`src/rtl/serial_byte_assembler_pkg.sv`:
```
// ---------------------------------------------------------------------------
// serial_byte_assembler_pkg
// Shared constants and helpers for the serial byte assembler.
//   DEF_WIDTH : default number of data bits per word (8, matches the decoder)
//   cnt_w()   : bit counter width. It is sized for WIDTH+1 so that one
//               counter width covers both the plain frame and the frame
//               that carries a trailing parity bit.
// Optional feature macro used by the design: PARITY_CHECK_EN
// ---------------------------------------------------------------------------
package serial_byte_assembler_pkg;

    localparam int DEF_WIDTH = 8;

    function automatic int cnt_w(input int width);
        return $clog2(width + 2);
    endfunction

endpackage

```
`src/rtl/ser_shift_collector.sv`:
```
// ---------------------------------------------------------------------------
// ser_shift_collector
// Shifts a bit-serial stream into a WIDTH-bit register. It counts the bits
// in the current frame and accumulates even parity over the data bits.
// When the last bit of a frame is sampled, frame_done pulses for that one
// cycle. frame_data then carries the completed word, including a final data
// bit that is being sampled on that same edge.
//
// Parameters:
//   WIDTH     : data bits per word (2..16)
//   MSB_FIRST : 1 -> the first bit ends up in frame_data[WIDTH-1]
//               0 -> the first bit ends up in frame_data[0]
//   PARITY_EN : 1 -> the frame has one extra trailing even-parity bit
//   CW        : counter width
//
// Ports:
//   clk        : rising-edge clock
//   clear      : asynchronous active-low reset
//   ser_in     : serial data bit
//   ser_valid  : ser_in is sampled on this edge
//   frame_done : one-cycle pulse on the edge that completes a frame
//   frame_data : completed word, valid while frame_done=1
//   parity_ok  : parity check result, valid while frame_done=1 and PARITY_EN
//   count      : number of bits collected in the current frame
// ---------------------------------------------------------------------------
module ser_shift_collector
    import serial_byte_assembler_pkg::*;
#(
    parameter int WIDTH     = DEF_WIDTH,
    parameter bit MSB_FIRST = 1'b1,
    parameter bit PARITY_EN = 1'b0,
    parameter int CW        = cnt_w(WIDTH)
) (
    input  logic             clk,
    input  logic             clear,
    input  logic             ser_in,
    input  logic             ser_valid,
    output logic             frame_done,
    output logic [WIDTH-1:0] frame_data,
    output logic             parity_ok,
    output logic [CW-1:0]    count
);

    localparam int            FRAME_LEN = PARITY_EN ? WIDTH + 1 : WIDTH;
    localparam logic [CW-1:0] LAST_IDX  = CW'(FRAME_LEN - 1);
    localparam logic [CW-1:0] DATA_BITS = CW'(WIDTH);

    logic [WIDTH-1:0] shift_q, shift_d;
    logic [WIDTH-1:0] shifted;
    logic [CW-1:0]    count_q, count_d;
    logic             parity_q, parity_d;

    // The register contents after ser_in has been shifted in. The shift
    // direction decides which end of the word the first bit lands on.
    always_comb begin
        if (MSB_FIRST) begin
            shifted = {shift_q[WIDTH-2:0], ser_in};
        end else begin
            shifted = {ser_in, shift_q[WIDTH-1:1]};
        end
    end

    // Next-state logic. Only data bits enter the shift register and the
    // parity accumulator. A trailing parity bit is compared but never stored.
    // The counter and parity accumulator restart on the completion edge.
    always_comb begin
        shift_d    = shift_q;
        count_d    = count_q;
        parity_d   = parity_q;
        frame_done = 1'b0;
        if (ser_valid) begin
            if (count_q < DATA_BITS) begin
                shift_d  = shifted;
                parity_d = parity_q ^ ser_in;
            end
            if (count_q == LAST_IDX) begin
                frame_done = 1'b1;
                count_d    = '0;
                parity_d   = 1'b0;
            end else begin
                count_d = count_q + 1'b1;
            end
        end
    end

    // In a plain frame the final data bit arrives on the completion edge, so
    // the word is taken from the freshly shifted value. In a parity frame all
    // data bits are already in the register.
    assign frame_data = PARITY_EN ? shift_q : shifted;
    assign parity_ok  = ~(parity_q ^ ser_in);
    assign count      = count_q;

    always_ff @(posedge clk or negedge clear) begin
        if (!clear) begin
            shift_q  <= '0;
            count_q  <= '0;
            parity_q <= 1'b0;
        end else begin
            shift_q  <= shift_d;
            count_q  <= count_d;
            parity_q <= parity_d;
        end
    end

endmodule

```
`src/rtl/serial_byte_assembler.sv`:
```
// ---------------------------------------------------------------------------
// serial_byte_assembler
// Collects a bit-serial stream into WIDTH-bit words. Each word is presented
// to the downstream decoder through a one-entry holding register with a
// valid/ready handshake. A word that completes while the holding register
// is still full and not being accepted is dropped, and the sticky overrun
// flag is set.
//
// Optional feature macro: PARITY_CHECK_EN
//   When it is defined, each frame carries a trailing even-parity bit.
//   Frames that fail the check are discarded and set the sticky parity_err
//   output.
//
// Parameters:
//   WIDTH     : data bits per word (2..16)
//   MSB_FIRST : 1 -> the first received bit lands in word_out[WIDTH-1]
//               0 -> the first received bit lands in word_out[0]
//
// Ports:
//   clk         : rising-edge clock
//   clear       : asynchronous active-low reset
//   ser_in      : serial data bit
//   ser_valid   : ser_in is sampled on this edge
//   word_out    : assembled word (decoder input bus)
//   word_valid  : word_out holds an unconsumed word
//   word_ready  : downstream accepts word_out on an edge where word_valid=1
//   overrun     : sticky, a completed word was dropped
//   overrun_clr : synchronous clear for overrun (and for parity_err)
//   bit_count   : bits collected in the current frame
//   parity_err  : sticky parity mismatch flag (PARITY_CHECK_EN only)
// ---------------------------------------------------------------------------
module serial_byte_assembler
    import serial_byte_assembler_pkg::*;
#(
    parameter int WIDTH     = DEF_WIDTH,
    parameter int MSB_FIRST = 1
) (
    input  logic                       clk,
    input  logic                       clear,
    input  logic                       ser_in,
    input  logic                       ser_valid,
    output logic [WIDTH-1:0]           word_out,
    output logic                       word_valid,
    input  logic                       word_ready,
    output logic                       overrun,
    input  logic                       overrun_clr,
    output logic [$clog2(WIDTH+1)-1:0] bit_count
`ifdef PARITY_CHECK_EN
    ,
    output logic                       parity_err
`endif
);

    localparam int CW = cnt_w(WIDTH);
    localparam int BW = $clog2(WIDTH + 1);

`ifdef PARITY_CHECK_EN
    localparam bit PAR_EN = 1'b1;
`else
    localparam bit PAR_EN = 1'b0;
`endif

    logic             frame_done;
    logic [WIDTH-1:0] frame_data;
    logic             parity_ok;
    logic [CW-1:0]    count;
    logic             frame_ok;
    logic             set_ovr;

    logic [WIDTH-1:0] word_q, word_d;
    logic             valid_q, valid_d;
    logic             overrun_q, overrun_d;

    ser_shift_collector #(
        .WIDTH     (WIDTH),
        .MSB_FIRST (MSB_FIRST != 0),
        .PARITY_EN (PAR_EN),
        .CW        (CW)
    ) u_collector (
        .clk        (clk),
        .clear      (clear),
        .ser_in     (ser_in),
        .ser_valid  (ser_valid),
        .frame_done (frame_done),
        .frame_data (frame_data),
        .parity_ok  (parity_ok),
        .count      (count)
    );

    // A completed frame may only reach the holding register if it passes
    // parity. Without the parity feature every completed frame qualifies.
    assign frame_ok = frame_done & (~PAR_EN | parity_ok);

    // Holding register and handshake. An acceptance frees the slot, and a
    // word that completes on that same edge refills it with no bubble.
    // A completing word with nowhere to go is dropped and flags overrun.
    // A set of overrun on the same edge as overrun_clr takes priority.
    always_comb begin
        word_d  = word_q;
        valid_d = valid_q;
        set_ovr = 1'b0;
        if (valid_q && word_ready) begin
            valid_d = 1'b0;
        end
        if (frame_ok) begin
            if (!valid_q || word_ready) begin
                word_d  = frame_data;
                valid_d = 1'b1;
            end else begin
                set_ovr = 1'b1;
            end
        end
        overrun_d = set_ovr | (overrun_q & ~overrun_clr);
    end

    always_ff @(posedge clk or negedge clear) begin
        if (!clear) begin
            word_q    <= '0;
            valid_q   <= 1'b0;
            overrun_q <= 1'b0;
        end else begin
            word_q    <= word_d;
            valid_q   <= valid_d;
            overrun_q <= overrun_d;
        end
    end

`ifdef PARITY_CHECK_EN
    logic perr_q, perr_d;

    // Sticky parity error. A new mismatch wins over a simultaneous clear.
    always_comb begin
        perr_d = (frame_done & ~parity_ok) | (perr_q & ~overrun_clr);
    end

    always_ff @(posedge clk or negedge clear) begin
        if (!clear) begin
            perr_q <= 1'b0;
        end else begin
            perr_q <= perr_d;
        end
    end

    assign parity_err = perr_q;
`endif

    assign word_out   = word_q;
    assign word_valid = valid_q;
    assign overrun    = overrun_q;
    assign bit_count  = count[BW-1:0];

endmodule

```
`config.mk`:
```
export PLATFORM = ihp-sg13g2
export DESIGN_NAME = serial_byte_assembler
export DESIGN_NICKNAME = d
export VERILOG_FILES = /design/src/rtl/serial_byte_assembler_pkg.sv /design/src/rtl/ser_shift_collector.sv /design/src/rtl/serial_byte_assembler.sv
export SDC_FILE = /design/constraint.sdc
export NUM_CORES = 1
export LEC_CHECK = 0
export BUFFER_PORTS_ARGS = -buffer_cell sg13g2_buf_1
export CAP_MARGIN = 20
export CORE_AREA = 18 18 81 84
export CTS_BUF_LIST = sg13g2_buf_4
export DETAILED_ROUTE_END_ITERATION = 7
export DIE_AREA = 0 0 99 102
export GPL_TIMING_DRIVEN = 0
export PLACE_DENSITY = 0.62
export REMOVE_ABC_BUFFERS = 1
export SYNTH_ARGS = -nofsm -noshare
export SYNTH_HDL_FRONTEND = slang
export SYNTH_SLANG_ARGS = --single-unit
```
`constraint.sdc`:
```
create_clock -name clk -period 1.1 [get_ports clk]
set_input_delay 0.165 -clock clk [delete_from_list [all_inputs] [get_ports clk]]
set_output_delay 0.165 -clock clk [all_outputs]
set_load 0.03 [all_outputs]
```
==> metrics.yaml, run 1 <==
htreeDepth: 2
grt_pass1_vias: 536
rr_worst_depth: 4
avgRoutedWirePerCell_um: 25.22
numCtsBuffers: 5
cts_tree: "built"
dieArea_um2: 10100
fillCellCount: 243
synth_area_leaders: "dfrbpq_1, mux2_1, xnor2_1"
powerDensity_nw_per_um2: 1390
drc_errors: 0
synth_cell_types: 14
layout-drive-gt1-share: 0.09756
numPortBuffers: 19
postRouteAntennaNets: 0
critPathTopFamily: "simple AND/OR/NAND/NOR gates"
vdd.ir_drop.worst_v: 0.005022
placed_area_um2: 1620
postCtsSetupRepairBufs: 1
initialDrtViolationCount: 21
timing.fmax_mhz: 1067
p_leak_nw: 151.1
row_count: 17
crit_fanout: 8
vias: 451
multiInputGateArea_um2: 431.8
regToRegEndpoint: "word_out[4]"
die_x_um: 99
area_growth_pct: 18.05
n_tap_cell: 0
whs_ns: 0.1603
min_path_type: "input pin to flip-flop"
fin_skew_ns: 0.001920
place_congestion: 0.5004
finalInstanceArea_um2: 1733
finalHoldViolCount: 0
core_um2: 4010
clockBufferDepth: 2
initial_core_util: 0.3661
r2r-start: "u_collector.count[1]"
cp_cell_sequence: "nand4_1 -> nor3_2 -> buf_8 -> mux2_1"
slew_violations: 0
slew_headroom: 0.8465
syn-instance-count: 52
synth_area_um2: 1468
fanout_violations: 0
numClockSinks: 21
viasPerCell: 5.500
dp_cells: 73
wl_metal4_um: 0
synth_warnings: 1
yosysSeqAreaShare: 0.7009
chipHeight_um: 102
yosysTopAreaCell: "dfrbpq_1"
rsz0062_at_grt: "false"
diodes: 0
finalNonFillerCells: 82
num_io_pins: 20
holdPathStages: 3
post_cts_resized: 0
cts_root_buffer: "buf_4"
whs_endpoint: "overrun"
utilization: 0.4321
cp_num_buf_inv: 1
dr.pass1.iters: 2
grtUsageTotal: 0.03254
min_from: "overrun_clr"
cp.required_ns: 1.17
status: "complete, no violations"
end_kind: "flip-flop"
grt_pass1_wl_mm: 3.492
clk_pin_slew_ns: 0.04
metal2_length_mm: 1.031
synth_top_cell_area_share: 0.7009
cp-startpoint: "u_collector.count[1]"
grt_overflow: 0
cap_viol_max_count: 0
finalCriticalPeriod_ns: 0.9372
antenna_found_initial: 0
finalCritPeriodShare: 0.8520
crit_path_top_delay_cell: "dfrbpq_1"
drt_wl_total_mm: 2.068
tightest_slew_ns: 0.3848
clkLatencyLatePin_ns: 0.18
ctsHoldBuffers: 0
cp.arrival_ns: 1.01
ys_ff_latch: 21
p_total_mw: 2.408
path_class: "flip-flop to flip-flop"
grt_max_degree: 9
worst_setup_path_start_kind: "flip-flop"
ff_latch_area_um2: 1029
critPathMaxStageDelay_ns: 0.22
setup_viol: 0
syn_area_per_cell_um2: 28.23
nNetsFinal: 87
wl_metal3_mm: 1.036
hpwl_mm: 1.562
rrSetupSlack_ns: 0.16
synth_ff_type: "dfrbpq_1"
## cell type report
cell class                 count  share of cell area
sequential                    21              0.5937
multi-input combinational     30              0.2492
timing repair buffer          23              0.1058
clock inverter                 3            0.009424
clock buffer                   5             0.04188
## through the flow
step | setup slack [ns] | setup TNS, ns
floorplan | 0.002959 | 0
global placement | -0.1236 | -0.9741
detailed placement | -0.1413 | -1.110
CTS | 0.1502 | 0
global route | 0.08638 | 0
finish | 0.1628 | 0
## registers in the layout (all words and copies together) (netlist names)
register / count
word_valid: 1
word_out: 8
u_collector.count: 4
u_collector.shift_q: 7
overrun: 1
## synthesized netlist by cell type (2+ instances only)
library cell and count:
dfrbpq_1 21, mux2_1 15, nand2_1 2, nand2b_1 2
nor2b_1 2, xnor2_1 2
## power breakdown
group	internal, mW	switching [mW]
clock	0.176	0.168
sequential	1.40	0.107
combinational	0.240	0.316
total	1.82	0.591
## worst max path at each step
stage / end / slack (ns) / depth (start not counted)
2_1_floorplan: word_out[0] / 0.003 / 3
3_3_place_gp: word_out[3] / -0.12 / 4
3_5_place_dp: word_out[4] / -0.14 / 4
4_1_cts: word_out[4] / 0.15 / 4
5_1_grt: word_out[4] / 0.09 / 4
6_report: word_out[4] / 0.16 / 4
## per-layer routing
metal	part of all wire	up-vias	global-route usage
Metal5	0	-	0
Metal4	0	0	0
Metal3	0.50	0	0.05611
Metal2	0.50	196	0.07569
Metal1	-	255	-
## cell families after synthesis
kind of cell | share of synthesized area
AOI/OAI and AO/OA | 0.006180
DFF | 0.7009
xor gates and xnor gates | 0.02967
and+or+nand+nor | 0.07293
buffers and inverters | 0.004944
muxes | 0.1854
## worst reg2reg max path, stage by stage (launching register included)
cell      delay [ns]
dfrbpq_1        0.22
nand4_1         0.19
nor3_2          0.13
buf_8           0.12
mux2_1          0.16
## cell usage in the layout (no fill, tap or decap)
cell	count
xor2_1	1
xnor2_1	2
nor2b_1	2
inv_1	3
nor3_2	1
dfrbpq_1	21
o21ai_1	1
nand3_1	1
nand2_1	2
and2_1	1
buf_8	1
mux2_1	15
nand2b_1	2
buf_1	22
buf_4	5
nand4_1	1
or2_2	1
(Power assumes the default switching activity.)
==> run 2: changes to the inputs <==
Settings changed: PLACE_DENSITY 0.62 to 0.67, RECOVER_POWER set to 25, SYNTH_HIERARCHICAL set to 1.
==> run 2 against run 1 <==
  * Cell count rose by 2.4%
  * Routed wire length rose by 1.4%
  * Non-clock buffer count is 1 higher
  * Via count increased by 1.8%
  * Die area stayed put
  * Sequential power increased by 9%
  * Total power grew 11%
  * Combinational power up 21%
  * Register-to-register slack barely moved
  * Core utilization rose by 0.23 points
  * Synthesized area rose by 2.8%
  * Synthesized cell count grew 3.8%
==> metrics.yaml, run 2 <==
status: "complete, no violations"
rsz0062_at_grt: "false"
synth_area_um2: 1510
setup_tns_ns: 0
area_growth_pct: 15.38
nNetsFinal: 89
ff_latch_area_um2: 1029
layout_setup_ws_ns: 0.1681
core_um2: 4010
timing.fmax_mhz: 1073
diodes: 0
grt_pass1_wl_mm: 3.506
grt_pass1_vias: 532
clk_pin_slew_ns: 0.04
crit_fanout: 8
fin_skew_ns: 0.002322
num_io_pins: 20
p_leak_nw: 149.6
critPathTopFamily: "simple AND/OR/NAND/NOR gates"
fanout_violations: 0
largest_reg_flops: 8
rrSetupSlack_ns: 0.17
grt_max_degree: 9
crit_path_top_delay_cell: "dfrbpq_1"
synth_warnings: 4
fillCellCount: 243
slew_headroom: 0.9120
finalHoldViolCount: 0
mostFrequentLayoutCell: "buf_1"
cts_tree: "built"
finalCritPeriodShare: 0.8472
top_layer_used: "Metal5"
min_path_type: "input pin to flip-flop"
numPortBuffers: 19
viasPerCell: 5.464
clockBufferDepth: 2
n_tap_cell: 0
syn_area_per_cell_um2: 27.96
dr.pass1.iters: 4
cp.required_ns: 1.18
antenna_found_initial: 0
vdd.ir_drop.worst_v: 0.008277
avgRoutedWirePerCell_um: 24.96
numClockSinks: 21
cts_root_buffer: "buf_4"
htreeDepth: 2
dieArea_um2: 10100
final_cell_mix: "buf_1, dfrbpq_1, mux2_1, mux2_2"
clkLatencyLatePin_ns: 0.19
path_class: "flip-flop to flip-flop"
slew_violations: 0
multiInputGateArea_um2: 439.1
powerDensity_nw_per_um2: 1532
worst_setup_path_start_kind: "flip-flop"
critPathMaxStageDelay_ns: 0.22
drt_wl_total_mm: 2.097
wl_metal3_um: 920
chipHeight_um: 102
place_congestion: 0.4894
numCtsBuffers: 5
initial_core_util: 0.3765
wl_metal4_um: 0
hpwl_mm: 1.612
dp_slack_ns: -0.06368
tightest_slew_ns: 0.2205
cp_num_buf_inv: 0
layout-drive-gt1-share: 0.1786
ctsHoldBuffers: 0
die_x_um: 99
cp.arrival_ns: 1.01
cap_viol_max_count: 0
end_kind: "flip-flop"
grt_overflow: 0
postRouteAntennaNets: 0
cp_cell_sequence: "and3_1 -> and2_1 -> nand2_2 -> mux2_1"
finalCriticalPeriod_ns: 0.9319
drc_errors: 0
syn-instance-count: 54
vias: 459
initialDrtViolationCount: 37
setup_viol: 0
metal2_length_mm: 1.172
row_count: 17
grtUsageTotal: 0.03484
run 2: repair_timing:
item                                   CTS  global route
resized for setup                        0             0
setup buffers                            0             2
setup endpoints to repair                0             7
endpoints found under the hold margin    0             0
run 2: area by class of cell:
class / instances / area share
clock inverters: 3 / 0.009375
clock buffers: 5 / 0.04167
inverters: 2 / 0.006250
flip-flops and latches: 21 / 0.5906
multi-input cells: 29 / 0.2521
repair buffers: 24 / 0.1000
run 2: path summary, 6_finish.rpt:
kind / start / to / cells after the start
min in group asynchronous: clear / word_valid / 2
hold reg to reg: overrun / overrun / 2
max in group asynchronous: clear / u_collector/shift_q[5] / 3
setup / recovery: u_collector/count[1] / word_out[1] / 4
hold / removal: overrun_clr / overrun / 3
setup reg to reg: u_collector/count[1] / word_out[1] / 4
run 2: through the flow:
| step | std cells | power [mW] | hold WS (ns) | instance area, um^2 | utilization |
|---|---|---|---|---|---|
| 5_1_grt | 84 | 2.812 | 0.1520 | 1742 | 0.4344 |
| 3_3_place_gp | 71 | 2.332 | 0.2730 | 1617 | 0.4032 |
| 2_1_floorplan | 52 | 2.142 | 0.2369 | 1479 | - |
| 4_1_cts | 82 | 2.698 | 0.1511 | 1727 | 0.4308 |
| 6_report | 84 | 2.668 | 0.1564 | 1742 | 0.4344 |
| 3_5_place_dp | 74 | 2.352 | 0.2840 | 1638 | 0.4086 |
run 2: power by group:
group / total [mW] / switching [mW] / internal [mW]
logic: 0.673 / 0.351 / 0.322
registers: 1.65 / 0.142 / 1.51
clock network: 0.343 / 0.168 / 0.175
total: 2.67 / 0.661 / 2.01
run 2: worst reg2reg max path, stage by stage (launching register included):
cell	delay, ns
dfrbpq_1	0.22
and3_1	0.15
and2_1	0.11
nand2_2	0.16
mux2_1	0.18
run 2: metal layers:
layer / GRT usage / vias up
Metal1: - / 256
Metal2: 0.09074 / 199
Metal5: 0 / -
Metal3: 0.05240 / 2
Metal4: 0 / 2
==> run 3: changes to the inputs <==
Settings changed: ABC_AREA set to 1, PLACE_DENSITY 0.67 to 0.72.
Clock period 1.1 ns to 0.85 ns, I/O delays scaled along.
==> run 3 against run 2 <==
  * The flow now finishes with violations (setup timing)
  * Clock-buffer cell count unchanged
  * Critical path type unchanged
  * Non-clock buffer count up 9
  * Sequential cell count stayed put
  * Critical path depth increased by 4
  * Critical endpoint unchanged
  * Maximum frequency increased by 8.3%
  * Global-route usage up 0.51 points
  * Core utilization up 4.7 points
  * Register-to-register slack worse by 0.18 ns
  * Cell area increased by 11%
==> metrics.yaml, run 3 <==
tightest_slew_ns: 0.2276
grt_pass1_wl_mm: 4.248
cts_root_buffer: "buf_4"
min_path_type: "input pin to flip-flop"
dp_slack_ns: -0.4449
numClockSinks: 21
postRouteAntennaNets: 0
fanout_violations: 0
rsz0062_at_grt: "true"
drt_wl_total_mm: 2.656
final_cell_mix: "buf_1, dfrbpq_1, nand2_2, nand2_1, nand3_1"
n_tap_cell: 0
diodes: 0
finalCriticalPeriod_ns: 0.8609
place_congestion: 0.4728
whs_ns: 0.1228
fin_skew_ns: 0.003542
core_um2: 4010
layout-drive-gt1-share: 0.2500
holdPathStages: 3
hpwl_mm: 1.930
clockBufferDepth: 2
avgRoutedWirePerCell_um: 23.71
end_kind: "flip-flop"
initial_core_util: 0.3968
setup_tns_ns: -0.02703
grt_overflow: 0
finalHoldViolCount: 0
cp.required_ns: 0.92
dieArea_um2: 10100
mostFrequentLayoutCell: "buf_1"
path_class: "flip-flop to flip-flop"
numCtsBuffers: 5
syn_area_per_cell_um2: 21.50
rr_worst_depth: 8
nNetsFinal: 117
area_growth_pct: 21.32
cap_viol_max_count: 0
numPortBuffers: 19
dp_cells: 95
viasPerCell: 5.527
cts_tree: "built"
ctsHoldBuffers: 0
initialDrtViolationCount: 29
status: "finished with violations"
grt_max_degree: 9
finalNonFillerCells: 112
p_leak_nw: 141.3
slew_violations: 0
largest_reg_flops: 8
setup_viol: 6
layout_setup_ws_ns: -0.01087
chipHeight_um: 102
syn-instance-count: 74
dr.pass1.iters: 4
clkLatencyLatePin_ns: 0.19
synth_warnings: 4
grt_pass1_vias: 660
timing.fmax_mhz: 1162
slew_headroom: 0.9092
violations: "setup timing"
num_io_pins: 20
worst_setup_path_start_kind: "flip-flop"
row_count: 17
utilization: 0.4814
synth_area_um2: 1591
antenna_found_initial: 0
drc_errors: 0
htreeDepth: 2
vias: 619
powerDensity_nw_per_um2: 1790
finalCritPeriodShare: 1.013
grtUsageTotal: 0.03995
vdd.ir_drop.worst_v: 0.02366
cp.arrival_ns: 0.94
crit_fanout: 4
die_x_um: 99
clk_pin_slew_ns: 0.04
run 3: what timing repair did:
action | 4_1_cts | 5_1_grt
setup buffers | 5 | 4
pin swaps | 2 | 3
endpoints found under the hold margin | 0 | 0
endpoints found under the setup margin | 10 | 10
gates resized for setup | 7 | 12
run 3: final cells by class:
class | count | area (um^2)
clock buffers | 5 | 72.58
multi-input cells | 46 | 500.8
flip-flops and latches | 21 | 1032
inverters | 4 | 34.47
fillers | 232 | 2079
clock inverters | 3 | 16.33
repair buffers | 33 | 274.0
run 3: per-layer routing:
metal / part of all wire / global-route usage / wire, um / up-vias
Metal1: - / - / - / 333
Metal2: 0.60 / 0.1105 / 1597 / 280
Metal3: 0.39 / 0.05500 / 1032 / 6
Metal4: 0.0098 / 0 / 26 / 0
Metal5: 0 / 0 / 0 / -
run 3: path summary, 6_finish.rpt:
| kind | slack [ns] | startpoint | end |
|---|---|---|---|
| worst max-delay path | -0.01 | u_collector/count[3] | word_out[1] |
| worst min-delay path | 0.12 | ser_in | word_out[0] |
| worst max register to register | -0.01 | u_collector/count[3] | word_out[1] |
| worst min register to register | 0.29 | word_out[6] | word_out[6] |
| max in group asynchronous | 0.23 | clear | word_out[2] |
| min in group asynchronous | 0.33 | clear | word_valid |
run 3: where the power goes:
part / total (mW) / internal (mW) / switching, mW
registers: 2.05 / 1.89 / 0.164
clock network: 0.449 / 0.227 / 0.221
logic: 0.957 / 0.380 / 0.576
total: 3.46 / 2.49 / 0.962
run 3: metrics by stage:
stage,instance area [um^2],power [mW]
finish,1931,3.456
global route,1931,3.614
CTS,1840,3.369
detailed placement,1689,2.860
global placement,1653,2.797
floorplan,1515,2.571
run 3: worst max-delay path, stage by stage (launching register included):
cell and delay [ns]:
dfrbpq_2 0.20, inv_4 0.03, nand2_2 0.05, nor3_2 0.11
buf_2 0.11, nand2_2 0.06, buf_4 0.10, nand2_2 0.03
nand2_2 0.04
